===== src/rtl/dmem_pkg.sv =====
// Shared FSM encoding, funct3 access codes and alignment helper for the data-memory access unit.
// Consumers: dmem_lane_align, dmem_access_unit.
package dmem_pkg;

  localparam logic [1:0] ST_IDLE = 2'd0;
  localparam logic [1:0] ST_BUSY = 2'd1;
  localparam logic [1:0] ST_DONE = 2'd2;

  localparam logic [2:0] F3_B  = 3'b000;
  localparam logic [2:0] F3_H  = 3'b001;
  localparam logic [2:0] F3_W  = 3'b010;
  localparam logic [2:0] F3_BU = 3'b100;
  localparam logic [2:0] F3_HU = 3'b101;

  // funct3[1:0] alone gives the size; reserved codes land on the word case.
  function automatic logic is_misaligned(input logic [2:0] f3, input logic [1:0] lo);
    case (f3[1:0])
      2'b00:   return 1'b0;
      2'b01:   return lo[0];
      default: return lo != 2'b00;
    endcase
  endfunction

endpackage


===== src/rtl/dmem_lane_align.sv =====
// Combinational data-path muxing: store byte-enable/lane replication and load byte/half
// select with sign or zero extension.
module dmem_lane_align
  import dmem_pkg::*;
(
  input  logic [2:0]  st_funct3_i,
  input  logic [1:0]  st_addr_lo_i,
  input  logic [31:0] st_wdata_i,
  output logic [3:0]  st_be_o,
  output logic [31:0] st_wdata_o,
  input  logic [2:0]  ld_funct3_i,
  input  logic [1:0]  ld_addr_lo_i,
  input  logic [31:0] ld_rdata_i,
  output logic [31:0] ld_data_o
);

  logic [7:0]  ld_byte;
  logic [15:0] ld_half;

  always_comb begin
    st_be_o    = 4'b1111;
    st_wdata_o = st_wdata_i;
    case (st_funct3_i[1:0])
      2'b00: begin
        st_be_o    = 4'b0001 << st_addr_lo_i;
        st_wdata_o = {4{st_wdata_i[7:0]}};
      end
      2'b01: begin
        st_be_o    = st_addr_lo_i[1] ? 4'b1100 : 4'b0011;
        st_wdata_o = {2{st_wdata_i[15:0]}};
      end
      default: begin
        st_be_o    = 4'b1111;
        st_wdata_o = st_wdata_i;
      end
    endcase
  end

  always_comb begin
    case (ld_addr_lo_i)
      2'd0:    ld_byte = ld_rdata_i[7:0];
      2'd1:    ld_byte = ld_rdata_i[15:8];
      2'd2:    ld_byte = ld_rdata_i[23:16];
      default: ld_byte = ld_rdata_i[31:24];
    endcase
    ld_half = ld_addr_lo_i[1] ? ld_rdata_i[31:16] : ld_rdata_i[15:0];
    case (ld_funct3_i)
      F3_B:    ld_data_o = {{24{ld_byte[7]}}, ld_byte};
      F3_H:    ld_data_o = {{16{ld_half[15]}}, ld_half};
      F3_BU:   ld_data_o = {24'd0, ld_byte};
      F3_HU:   ld_data_o = {16'd0, ld_half};
      default: ld_data_o = ld_rdata_i;
    endcase
  end

endmodule


===== src/rtl/dmem_access_unit.sv =====
// Data-memory access stage: req/ack bus master with timeout, stalls PC and RF write until done.
// Optional MISALIGN_TRAP_EN: misaligned half/word accesses skip the bus and pulse `misalign`.
module dmem_access_unit
  import dmem_pkg::*;
#(
  parameter int unsigned TIMEOUT_CYC = 16,
  parameter int unsigned TO_W        = 5
) (
  input  logic        clk,
  input  logic        rst,
  input  logic        mem_read,
  input  logic        mem_write,
  input  logic [2:0]  funct3,
  input  logic [31:0] addr,
  input  logic [31:0] wdata,
  output logic [31:0] rdata,
  output logic        pc_enable,
  output logic        reg_write_load,
  output logic        bus_timeout,
  output logic        bus_req,
  output logic        bus_we,
  output logic [31:0] bus_addr,
  output logic [3:0]  bus_be,
  output logic [31:0] bus_wdata,
`ifdef MISALIGN_TRAP_EN
  output logic        misalign,
`endif
  input  logic [31:0] bus_rdata,
  input  logic        bus_ack
);

  logic [1:0]    state_q, state_d;
  logic          bus_we_q, bus_we_d;
  logic [31:0]   bus_addr_q, bus_addr_d;
  logic [3:0]    bus_be_q, bus_be_d;
  logic [31:0]   bus_wdata_q, bus_wdata_d;
  logic [31:0]   rdata_q, rdata_d;
  logic          timeout_q, timeout_d;
  logic [TO_W-1:0] cnt_q, cnt_d;
  logic [2:0]    f3_q, f3_d;
  logic [1:0]    lo_q, lo_d;
`ifdef MISALIGN_TRAP_EN
  logic          misalign_q, misalign_d;
`endif

  logic [3:0]  st_be;
  logic [31:0] st_wdata;
  logic [31:0] ld_data;
  logic        access;

  assign access = mem_read | mem_write;

  dmem_lane_align u_lane_align (
    .st_funct3_i  (funct3),
    .st_addr_lo_i (addr[1:0]),
    .st_wdata_i   (wdata),
    .st_be_o      (st_be),
    .st_wdata_o   (st_wdata),
    .ld_funct3_i  (f3_q),
    .ld_addr_lo_i (lo_q),
    .ld_rdata_i   (bus_rdata),
    .ld_data_o    (ld_data)
  );

  always_comb begin
    state_d        = state_q;
    bus_we_d       = bus_we_q;
    bus_addr_d     = bus_addr_q;
    bus_be_d       = bus_be_q;
    bus_wdata_d    = bus_wdata_q;
    rdata_d        = rdata_q;
    timeout_d      = 1'b0;
    cnt_d          = cnt_q;
    f3_d           = f3_q;
    lo_d           = lo_q;
    pc_enable      = 1'b1;
    reg_write_load = 1'b1;
`ifdef MISALIGN_TRAP_EN
    misalign_d     = 1'b0;
`endif
    case (state_q)
      ST_IDLE: begin
        if (access) begin
          pc_enable      = 1'b0;
          reg_write_load = 1'b0;
`ifdef MISALIGN_TRAP_EN
          if (is_misaligned(funct3, addr[1:0])) begin
            state_d    = ST_DONE;
            misalign_d = 1'b1;
          end else begin
            state_d = ST_BUSY;
          end
`else
          state_d = ST_BUSY;
`endif
          // Write wins when both strobes are set.
          bus_we_d    = mem_write;
          bus_addr_d  = {addr[31:2], 2'b00};
          bus_be_d    = mem_write ? st_be : 4'b1111;
          bus_wdata_d = st_wdata;
          f3_d        = funct3;
          lo_d        = addr[1:0];
          cnt_d       = '0;
        end
      end
      ST_BUSY: begin
        pc_enable      = 1'b0;
        reg_write_load = 1'b0;
        cnt_d          = cnt_q + 1'b1;
        if (bus_ack) begin
          state_d = ST_DONE;
          if (!bus_we_q) rdata_d = ld_data;
        end else if (cnt_q == TO_W'(TIMEOUT_CYC - 1)) begin
          state_d   = ST_DONE;
          rdata_d   = '0;
          timeout_d = 1'b1;
        end
      end
      ST_DONE: begin
        state_d = ST_IDLE;
        cnt_d   = '0;
`ifdef MISALIGN_TRAP_EN
        reg_write_load = ~misalign_q;
`endif
      end
      default: state_d = ST_IDLE;
    endcase
  end

  always_ff @(posedge clk or negedge rst) begin
    if (!rst) begin
      state_q     <= ST_IDLE;
      bus_we_q    <= 1'b0;
      bus_addr_q  <= '0;
      bus_be_q    <= '0;
      bus_wdata_q <= '0;
      rdata_q     <= '0;
      timeout_q   <= 1'b0;
      cnt_q       <= '0;
      f3_q        <= '0;
      lo_q        <= '0;
`ifdef MISALIGN_TRAP_EN
      misalign_q  <= 1'b0;
`endif
    end else begin
      state_q     <= state_d;
      bus_we_q    <= bus_we_d;
      bus_addr_q  <= bus_addr_d;
      bus_be_q    <= bus_be_d;
      bus_wdata_q <= bus_wdata_d;
      rdata_q     <= rdata_d;
      timeout_q   <= timeout_d;
      cnt_q       <= cnt_d;
      f3_q        <= f3_d;
      lo_q        <= lo_d;
`ifdef MISALIGN_TRAP_EN
      misalign_q  <= misalign_d;
`endif
    end
  end

  // Request decoded from state so an async reset drops it immediately.
  assign bus_req     = (state_q == ST_BUSY);
  assign bus_we      = bus_we_q;
  assign bus_addr    = bus_addr_q;
  assign bus_be      = bus_be_q;
  assign bus_wdata   = bus_wdata_q;
  assign rdata       = rdata_q;
  assign bus_timeout = timeout_q;
`ifdef MISALIGN_TRAP_EN
  assign misalign    = misalign_q;
`endif

endmodule


===== config.mk =====
export PLATFORM = asap7
export DESIGN_NAME = dmem_access_unit
export DESIGN_NICKNAME = d
export VERILOG_FILES = /design/src/rtl/dmem_pkg.sv /design/src/rtl/dmem_lane_align.sv /design/src/rtl/dmem_access_unit.sv
export SDC_FILE = /design/constraint.sdc
export NUM_CORES = 1
export LEC_CHECK = 0
export BUFFER_PORTS_ARGS = -buffer_cell BUFx4_ASAP7_75t_R
export CAP_MARGIN = 30
export CORE_MARGIN = 1
export CORE_UTILIZATION = 35
export CORNER = TC
export DETAILED_ROUTE_END_ITERATION = 8
export GPL_TIMING_DRIVEN = 0
export PLACE_DENSITY = 0.71
export SLEW_MARGIN = 20
export SYNTH_ARGS = -nofsm -noshare
export SYNTH_HDL_FRONTEND = slang
export SYNTH_SLANG_ARGS = --single-unit

===== constraint.sdc =====
# times in ps, capacitances in fF
create_clock -name clk -period 320 [get_ports clk]
set_input_delay 96 -clock clk [delete_from_list [all_inputs] [get_ports clk]]
set_output_delay 96 -clock clk [all_outputs]
set_load 5 [all_outputs]

==> qor.txt, run 1 <==
Via Count -> 6874
Max clock buf depth -> 2
Yosys reg bits -> 112
Vias/cell -> 6.36
Synthesized area -> 85.4 sq um
CP arrival -> 236 ps
Yosys warns -> 1
Final ANT Viol Nets -> 0
Gr usage total -> 8.60%
Failing checks -> negative setup slack
First-pass GRT wire length -> 3.36 mm
R2R setup slack -> 6 ps
DR DRC count -> 0
Placed Instance Area -> 115 sq um
Syn Inst Count -> 615
Clock Sinks -> 112
Setup CP Type -> flop to primary output
Relative slew slack -> 70.0%
Hold Vio Cnt, Final -> 0
Fill count -> 1281
Area of the die -> 310 sq um
Setup Skew -> 5.55 ps
Placed insts -> 1048
Synth area leaders -> DFFASRHQNx1 (50%), AO21x1 (7.3%), AND2x2 (6.6%)
Die Y -> 17.6 um
Final setup margin -> -12.4 ps
TritonRoute pass-1 iters -> 4
Reg-to-reg critical path startpoint -> state_q[1]
Hold crit path type -> input port to async pin
I/O pin cnt -> 209
Top-count cell post-synth -> INVx1
Starting DRT DRC Count -> 111
Critical-path cell list -> BUFx3 -> INVx2 -> AO21x2 -> BUFx3 -> BUFx6f
Die width -> 17.6 um
Ant diodes -> 0
Final non-filler cell total -> 1080
Peak VDD IR -> 6900 uV
Final setup vio count -> 1
Worst Path Buf+Inv -> 4
Vias in the first global route -> 6377
Share of layout cells above drive strength 1 -> 44.4%
Core Box Area -> 239 sq um
Sequential-to-total area share from yosys stat -> 49.7%
Status -> complete, but fails checks
Syn_area_per_cell -> 0.139 sq um
RSZ-0062 raised after global routing -> true
Avg WL per Cell -> 2.05 um
Crit path from -> state_q[1]
Largest fanout on the critical path -> 3
Setup TNS -> -12.4 ps
Synth top cells by count -> INVx1 (126), DFFASRHQNx1 (112), AO21x1 (71)
Initial Util -> 35.7%
Worst-path clk slew -> 34 ps
DPL Wire Length -> 1.72 mm
Netlist cell types -> 28
Cts bufs inserted -> 9
Hold buffer count at cts -> 0
Largest net degree at the start of global routing -> 47
Startpoint types -> flop
Synth top area share -> 49.7%
CP required -> 224 ps
Root buf cell -> BUFx4
WL final -> 2.22 mm
Static Leak -> 0.0879 uW
TritonCTS clock tree -> done
Worst skew pair latency -> 69 ps
Max-capacitance violation count -> 0
Area growth from synthesis to layout -> 39.6%
Final core occ -> 49.8%
CP max stage delay -> 67 ps
Async S/R FF share, synth -> 100%
Final instance area -> 119 sq um
Ys flop type -> DFFASRHQNx1
Crit-path most repeated cell -> BUFx3
Least-Margin Pin Slew -> 95.9 ps
Final slew viol count -> 0
H-tree Lvls -> 3
Final GP Congestion -> 0.565
Final net count -> 1065
Power Density -> 21700 nW/um^2
Critical path endpoint category -> primary output
Tmin final -> 332 ps
Max Clk Rate -> 3.01 GHz
Grt ovf -> 0
Tcrit/Tclk final -> 104%
Dpl ws -> -23.8 ps
Synth area leader -> DFFASRHQNx1
Buffers on Ports -> 205
Cell family with most CP delay -> buffers and inverters
Slowest-stage cell, CP -> DFFASRHQNx1
Row count -> 57
## state kept, by name (all words and copies together), names as in the netlist, 2 cells and up
| name | count |
|---|---|
| f3_q | 3 |
| rdata | 32 |
| bus_be | 4 |
| lo_q | 2 |
| bus_addr | 30 |
| bus_wdata | 32 |
| state_q | 2 |
| cnt_q | 5 |
## final cells by class
| class | instances | area [sq um] | share of cell area, % |
|---|---|---|---|
| repair inverters | 1 | 0.0583 | 0.0490 |
| clock inverters | 4 | 0.612 | 0.514 |
| multi-input cells | 335 | 34.1 | 28.6 |
| flip-flops and latches | 112 | 42.5 | 35.6 |
| repair buffers | 223 | 23.3 | 19.6 |
| plain buffers | 37 | 2.97 | 2.50 |
| tie cells | 114 | 4.99 | 4.19 |
| well taps | 114 | 3.32 | 2.79 |
| inverters | 128 | 5.79 | 4.86 |
| clock buffers | 12 | 1.50 | 1.26 |
## placed cells by master, fill, tap and decap left out, types with 2 or more instances in the layout
cell	n
BUFx4	211
INVx1	124
DFFASRHQNx1	112
TIEHIx1	112
AO21x1	70
AND2x2	64
BUFx2	34
AOI21x1	29
OA21x2	25
NAND2x1	21
OA211x2	19
OR2x2	19
AO32x1	19
BUFx3	17
OR3x1	14
OAI21x1	12
AO221x2	10
AO221x1	9
NOR2x1	8
AO222x2	7
BUFx6f	4
INVx3	3
AND3x1	3
INVx2	2
TIELOx1	2
BUFx10	2
BUFx24	2
## routing by layer
layer	wire length [um]	track usage [%]	part of all wire (%)
M2	812	19.3	37
M3	984	15.7	44
M4	279	3.94	13
M5	141	3.66	6.4
M6	0	0	0
M7	0	0	0
## stage by stage
step	power [uW]	hold WS [ps]
after floorplan	1850	56.0
after global placement	2310	58.0
after detailed placement	2320	58.0
after CTS	2570	28.2
after global routing	2680	25.5
final	2590	29.5
## logic make-up after synthesis
| family | Yosys count | share of synthesized area (%) |
|---|---|---|
| AO/OA/AOI/OAI | 202 | 26.2 |
| buffers and inverters | 166 | 10.2 |
| flip-flops | 112 | 49.7 |
| other | 2 | 0.102 |
| AND/OR/NAND/NOR | 133 | 13.7 |
## power breakdown
part	switching, uW	leakage, uW	internal (uW)
Combinational	862	0.0663	730
Clock	146	0.00241	95.6
Sequential	81.2	0.0192	672
## repair_timing
item	CTS	global route
setup endpoints to repair	3	3
gates resized for setup	8	6
pin swaps	1	1
cloned	0	1
setup buffers	8	8
## worst register-to-register path, stage delays in order, from the launching register on
cell and delay (ps):
DFFASRHQNx1 68, BUFx3 26, BUFx3 18, BUFx3 21, OA211x2 37, BUFx2 30, BUFx2 36, OA211x2 45
AOI21x1 13
## final timing paths
check,cells after the start,end
setup / recovery,5,reg_write_load
hold / removal,1,rdata[29]
setup reg to reg,8,bus_be[1]
hold reg to reg,1,bus_be[1]
max in group asynchronous,2,bus_be[3]
min in group clk,3,state_q[1]
Note: power is estimated with default switching activity, not from simulation.
==> run 2: changes to the inputs <==
--- a/config.mk
+++ b/config.mk
@@ -14,3 +14,3 @@
 export GPL_TIMING_DRIVEN = 0
-export PLACE_DENSITY = 0.71
+export PLACE_DENSITY = 0.73
 export SLEW_MARGIN = 20
==> constraint.sdc (replaced) <==
# times in ps, capacitances in fF
create_clock -name clk -period 283 [get_ports clk]
set_input_delay 56.6 -clock clk [delete_from_list [all_inputs] [get_ports clk]]
set_output_delay 56.6 -clock clk [all_outputs]
set_load 5 [all_outputs]
==> run 2 against run 1 <==
Against the previous run:
- the flow still finishes with violations (negative setup slack)
- via count grew 1.1%
- critical path depth is the same
- design area grew 0.25%
- clock power grew 6%
- total power grew 13%
- non-clock buffer count grew 3
- global-route usage grew 0.13 points
- worst setup slack gained 5.2 ps
- first-iteration DRC count grew 97%
- die area is the same
- largest power group unchanged
- highest routed layer unchanged
==> qor.txt, run 2 (same netlist as run 1, synthesis figures left out) <==
P_sw -> 1240 uW
Worst Hold Path EP -> state_q[1]
Max clock buf depth -> 2
Area of the die -> 310 sq um
First-pass GRT wire length -> 3.41 mm
WL final -> 2.24 mm
Final setup vio count -> 2
Final ANT Viol Nets -> 0
Largest net degree at the start of global routing -> 47
Ant diodes -> 0
Vias in the first global route -> 6556
Setup Skew -> 4.77 ps
Vias/cell -> 6.42
Critical path endpoint category -> primary output
Via Count -> 6950
Worst-path clk slew -> 32 ps
Hold WS -> 14.7 ps
Reg-to-reg critical path startpoint -> lo_q[1]
Grt ovf -> 0
Pint -> 1670 uW
Failing checks -> negative setup slack
Fill count -> 1245
Status -> complete, but fails checks
Dpl ws -> -22.3 ps
Area growth from synthesis to layout -> 39.9%
DR DRC count -> 0
TritonRoute pass-1 iters -> 4
Setup CP Type -> flop to primary output
Core Box Area -> 239 sq um
Static Leak -> 0.0886 uW
Initial Util -> 35.7%
I/O pin cnt -> 209
DPL Wire Length -> 1.74 mm
Power Density -> 24400 nW/um^2
Relative slew slack -> 71.5%
Tcrit/Tclk final -> 103%
Worst skew pair latency -> 69 ps
Critical hold path startpoint -> bus_ack
Storage cell area -> 42.5 sq um
Comb pwr share -> 62.2%
Max-capacitance violation count -> 0
Row count -> 57
RSZ-0062 raised after global routing -> true
Final core occ -> 49.9%
Largest fanout on the critical path -> 3
Avg WL per Cell -> 2.06 um
Starting DRT DRC Count -> 219
Least-Margin Pin Slew -> 91.3 ps
Startpoint types -> flop
CP required -> 226 ps
Commonest non-fill, non-tap cells in the layout -> BUFx4 (212), INVx1 (123), DFFASRHQNx1 (112), TIEHIx1 (112), AO21x1 (70)
Clock Sinks -> 112
Final net count -> 1068
Buffers on Ports -> 205
Share of layout cells above drive strength 1 -> 44.7%
Seq pwr share -> 29.1%
Gr usage total -> 8.72%
Die Y -> 17.6 um
TritonCTS clock tree -> done
H-tree Lvls -> 3
Peak VDD IR -> 7020 uV
Final slew viol count -> 0
Max Clk Rate -> 3.45 GHz
Cts bufs inserted -> 9
Switching share of total power -> 42.6%
Reg-to-reg endpoint -> rdata[28]
CP arrival -> 234 ps
Hold crit path type -> input port to flop
Commonest non-fill, non-tap cell in the layout -> BUFx4
Area of the multi-input gates -> 34.2 sq um
Root buf cell -> BUFx4
Tmin final -> 290 ps
R2R setup slack -> 4 ps
Die width -> 17.6 um
FF-to-FF path depth -> 6
Clk network pwr share -> 8.8%
Worst hold path depth -> 3
Final GP Congestion -> 0.568
Final setup margin -> -7.22 ps
Hold Vio Cnt, Final -> 0
[run 2: through the flow]
step                instances  total power (uW)  setup TNS [ps]  area [sq um]
global placement         1046              2610            -722           115
detailed placement       1048              2620            -796           115
global route             1083              3020           -40.9           119
CTS                      1075              2910           -15.6           119
finish                   1083              2910           -8.80           119
floorplan                 727              2090               0          90.3
[run 2: power by group through the flow]
stage | sequential [uW] | clock, uW | combinational [uW]
2_1_floorplan | 861 | 0 | 1230
3_3_place_gp | 871 | 0 | 1740
3_5_place_dp | 872 | 0 | 1750
4_1_cts | 849 | 261 | 1800
5_1_grt | 859 | 273 | 1890
6_report | 847 | 255 | 1810
[run 2: per-layer routing]
metal / vias up / GRT usage, % / routed length, um
M4: 119 / 4.04 / 286
M5: 0 / 3.57 / 129
M2: 3746 / 19.5 / 814
M3: 479 / 16.2 / 1010
M7: - / 0 / 0
M6: 0 / 0 / 0
M1: 2606 / - / -
[run 2: final cells by class]
| class | instances | share of cell area (%) |
|---|---|---|
| plain buffers | 35 | 2.39 |
| clock buffers | 10 | 0.940 |
| clock inverters | 6 | 0.684 |
| inverters | 128 | 4.85 |
| multi-input cells | 335 | 28.6 |
| flip-flops and latches | 112 | 35.6 |
| well taps | 114 | 2.78 |
| tie cells | 114 | 4.18 |
| repair buffers | 228 | 19.9 |
| repair inverters | 1 | 0.0488 |
[run 2: worst max-delay path by stage]
| stage | start | slack, ps | to |
|---|---|---|---|
| floorplan | lo_q[1] | 1 | rdata[16] |
| global placement | state_q[0] | -21 | rdata[31] |
| detailed placement | state_q[0] | -22 | rdata[31] |
| CTS | state_q[1] | -11 | reg_write_load |
| global route | state_q[1] | -18 | reg_write_load |
| finish | state_q[1] | -7 | reg_write_load |
[run 2: timing repair]
item | 4_1_cts | 5_1_grt
endpoints found under the setup margin | 46 | 45
endpoints found under the hold margin | 22 | 1
hold buffers | 1 | 1
setup buffers | 11 | 7
gates cloned | 1 | 1
pin swaps | 5 | 3
gates resized for setup | 15 | 5
[run 2: worst max-delay path, cell delays in order (launching register included)]
cell	delay (ps)
DFFASRHQNx1	65
BUFx3	24
INVx2	9
AO21x2	29
BUFx3	20
BUFx6f	18
==> run 3: changes to the inputs <==
Settings changed: CORE_ASPECT_RATIO from default to 0.5.
==> run 3 against run 2 <==
Against the previous run:
- register-to-register slack worse by 3 ps
- count of clock-buffer cells in the layout up 3
- non-clock buffer count down 4
- the run now ends clean
- critical path type is now flop to flop
- die area up 1.2%
==> qor.txt, run 3 (same netlist as run 1, synthesis figures left out) <==
Status -> complete, no violations
Final net count -> 1063
TritonRoute pass-1 iters -> 4
Area growth from synthesis to layout -> 38.5%
Static Leak -> 0.0887 uW
Tmin final -> 282 ps
Gr usage total -> 9.15%
Row count -> 40
Vias in the first global route -> 6655
Least-Margin Pin Slew -> 102 ps
Peak VDD IR -> 8770 uV
Cts bufs inserted -> 9
DPL Wire Length -> 1.85 mm
Via Count -> 7093
M4 wire len -> 227 um
Critical path endpoint category -> flop
RSZ-0062 raised after global routing -> true
Largest net degree at the start of global routing -> 47
CP max stage delay -> 62 ps
Grt ovf -> 0
R2R setup slack -> 0.7 ps
Power Density -> 25100 nW/um^2
Tcrit/Tclk final -> 99.8%
Core Box Area -> 238 sq um
Setup CP Type -> flop to flop
DR WL M3 -> 1.12 mm
Final ANT Viol Nets -> 0
Starting DRT DRC Count -> 177
Final slew viol count -> 0
Final GP Congestion -> 0.562
Commonest non-fill, non-tap cells in the layout -> BUFx4 (204), INVx1 (123), DFFASRHQNx1 (112), TIEHIx1 (112), AO21x1 (71)
Power Total -> 2970 uW
Crit. path cell count -> 6
Reg-to-reg endpoint -> rdata[16]
Vias/cell -> 6.80
Crit path from -> lo_q[1]
First-pass GRT wire length -> 3.56 mm
Final setup vio count -> 0
Critical-path cell list -> BUFx12 -> OA211x2 -> OR5x1 -> AOI21x1 -> BUFx3 -> AO221x2
Buffers on Ports -> 205
I/O pin cnt -> 209
Slowest-stage cell, CP -> DFFASRHQNx1
CP arrival -> 322 ps
Hold crit path type -> input port to async pin
Ant diodes -> 0
Die width -> 24.1 um
DR DRC count -> 0
Worst skew pair latency -> 58 ps
Hold WS -> 15.2 ps
Max-capacitance violation count -> 0
Hold Vio Cnt, Final -> 0
WL final -> 2.35 mm
Placed insts -> 1014
TritonCTS clock tree -> done
H-tree Lvls -> 3
FF-to-FF path depth -> 6
Clock Sinks -> 112
Worst Path Buf+Inv -> 2
Commonest non-fill, non-tap cell in the layout -> BUFx4
Startpoint types -> flop
M2 wire length -> 832 um
Reg-to-reg critical path startpoint -> lo_q[1]
Final non-filler cell total -> 1043
Root buf cell -> BUFx8
Setup Skew -> 3.56 ps
CP required -> 322 ps
Initial Util -> 35.9%
Final core occ -> 49.7%
Die Y -> 13.0 um
Worst-path clk slew -> 20 ps
Largest fanout on the critical path -> 5
Max Clk Rate -> 3.54 GHz
Max clock buf depth -> 2
Cell family with most CP delay -> compound AO/OA/AOI/OAI gates
Area of the die -> 314 sq um
Relative slew slack -> 68.1%
Share of layout cells above drive strength 1 -> 44.2%
Setup TNS -> 0 ps
Avg WL per Cell -> 2.25 um
## run 3: changes by cell type in the layout (fill, tap and decap cells not counted), moves of 2 or more
cell	delta
BUFx2	-4
BUFx4	-8
BUFx6f	-2
BUFx8	+11
INVx6	-2
## run 3: how the worst max path moves through the flow
stage	to	slack, ps
2_1_floorplan	rdata[16]	1
3_3_place_gp	rdata[29]	-21
3_5_place_dp	rdata[29]	-22
4_1_cts	reg_write_load	-5
5_1_grt	reg_write_load	-9
6_report	rdata[16]	0.7
## run 3: cell type report
| type | instances | area (sq um) |
|---|---|---|
| tie cells | 114 | 4.99 |
| multi-input cells | 335 | 34.1 |
| well taps | 80 | 2.33 |
| fillers | 1216 | 120 |
| flip-flops and latches | 112 | 42.5 |
| plain buffers | 35 | 2.93 |
| inverters | 128 | 5.79 |
| repair buffers | 224 | 23.3 |
| clock buffers | 13 | 2.20 |
| clock inverters | 2 | 0.146 |
## run 3: per-layer routing
metal | up-vias | part of all wire, % | global-route usage [%]
M3 | 521 | 48 | 18.1
M6 | 0 | 0 | 0
M1 | 2595 | - | -
M5 | 2 | 7.3 | 4.15
M4 | 180 | 9.7 | 3.47
M2 | 3795 | 35 | 19.4
M7 | - | 0 | 0
## run 3: timing repair
| action | 4_1_cts | 5_1_grt |
|---|---|---|
| setup buffers | 9 | 7 |
| cloned | 1 | 0 |
| resized for setup | 10 | 8 |
| setup endpoints to repair | 46 | 46 |
| pin swaps | 5 | 2 |
| hold buffers | 0 | 0 |
## run 3: report_power, final
| group | total [uW] | internal (uW) | switching (uW) |
|---|---|---|---|
| Combinational | 1810 | 820 | 987 |
| Clock | 309 | 153 | 156 |
| Sequential | 849 | 764 | 85.6 |
| Total | 2970 | 1740 | 1230 |
## run 3: per-stage QoR
stage / instance area, sq um / setup slack (ps)
after global placement: 114 / -21.1
after floorplan: 90.3 / 1.29
final: 118 / 0.686
after detailed placement: 114 / -22.1
after global routing: 118 / -9.28
after CTS: 118 / -5.35
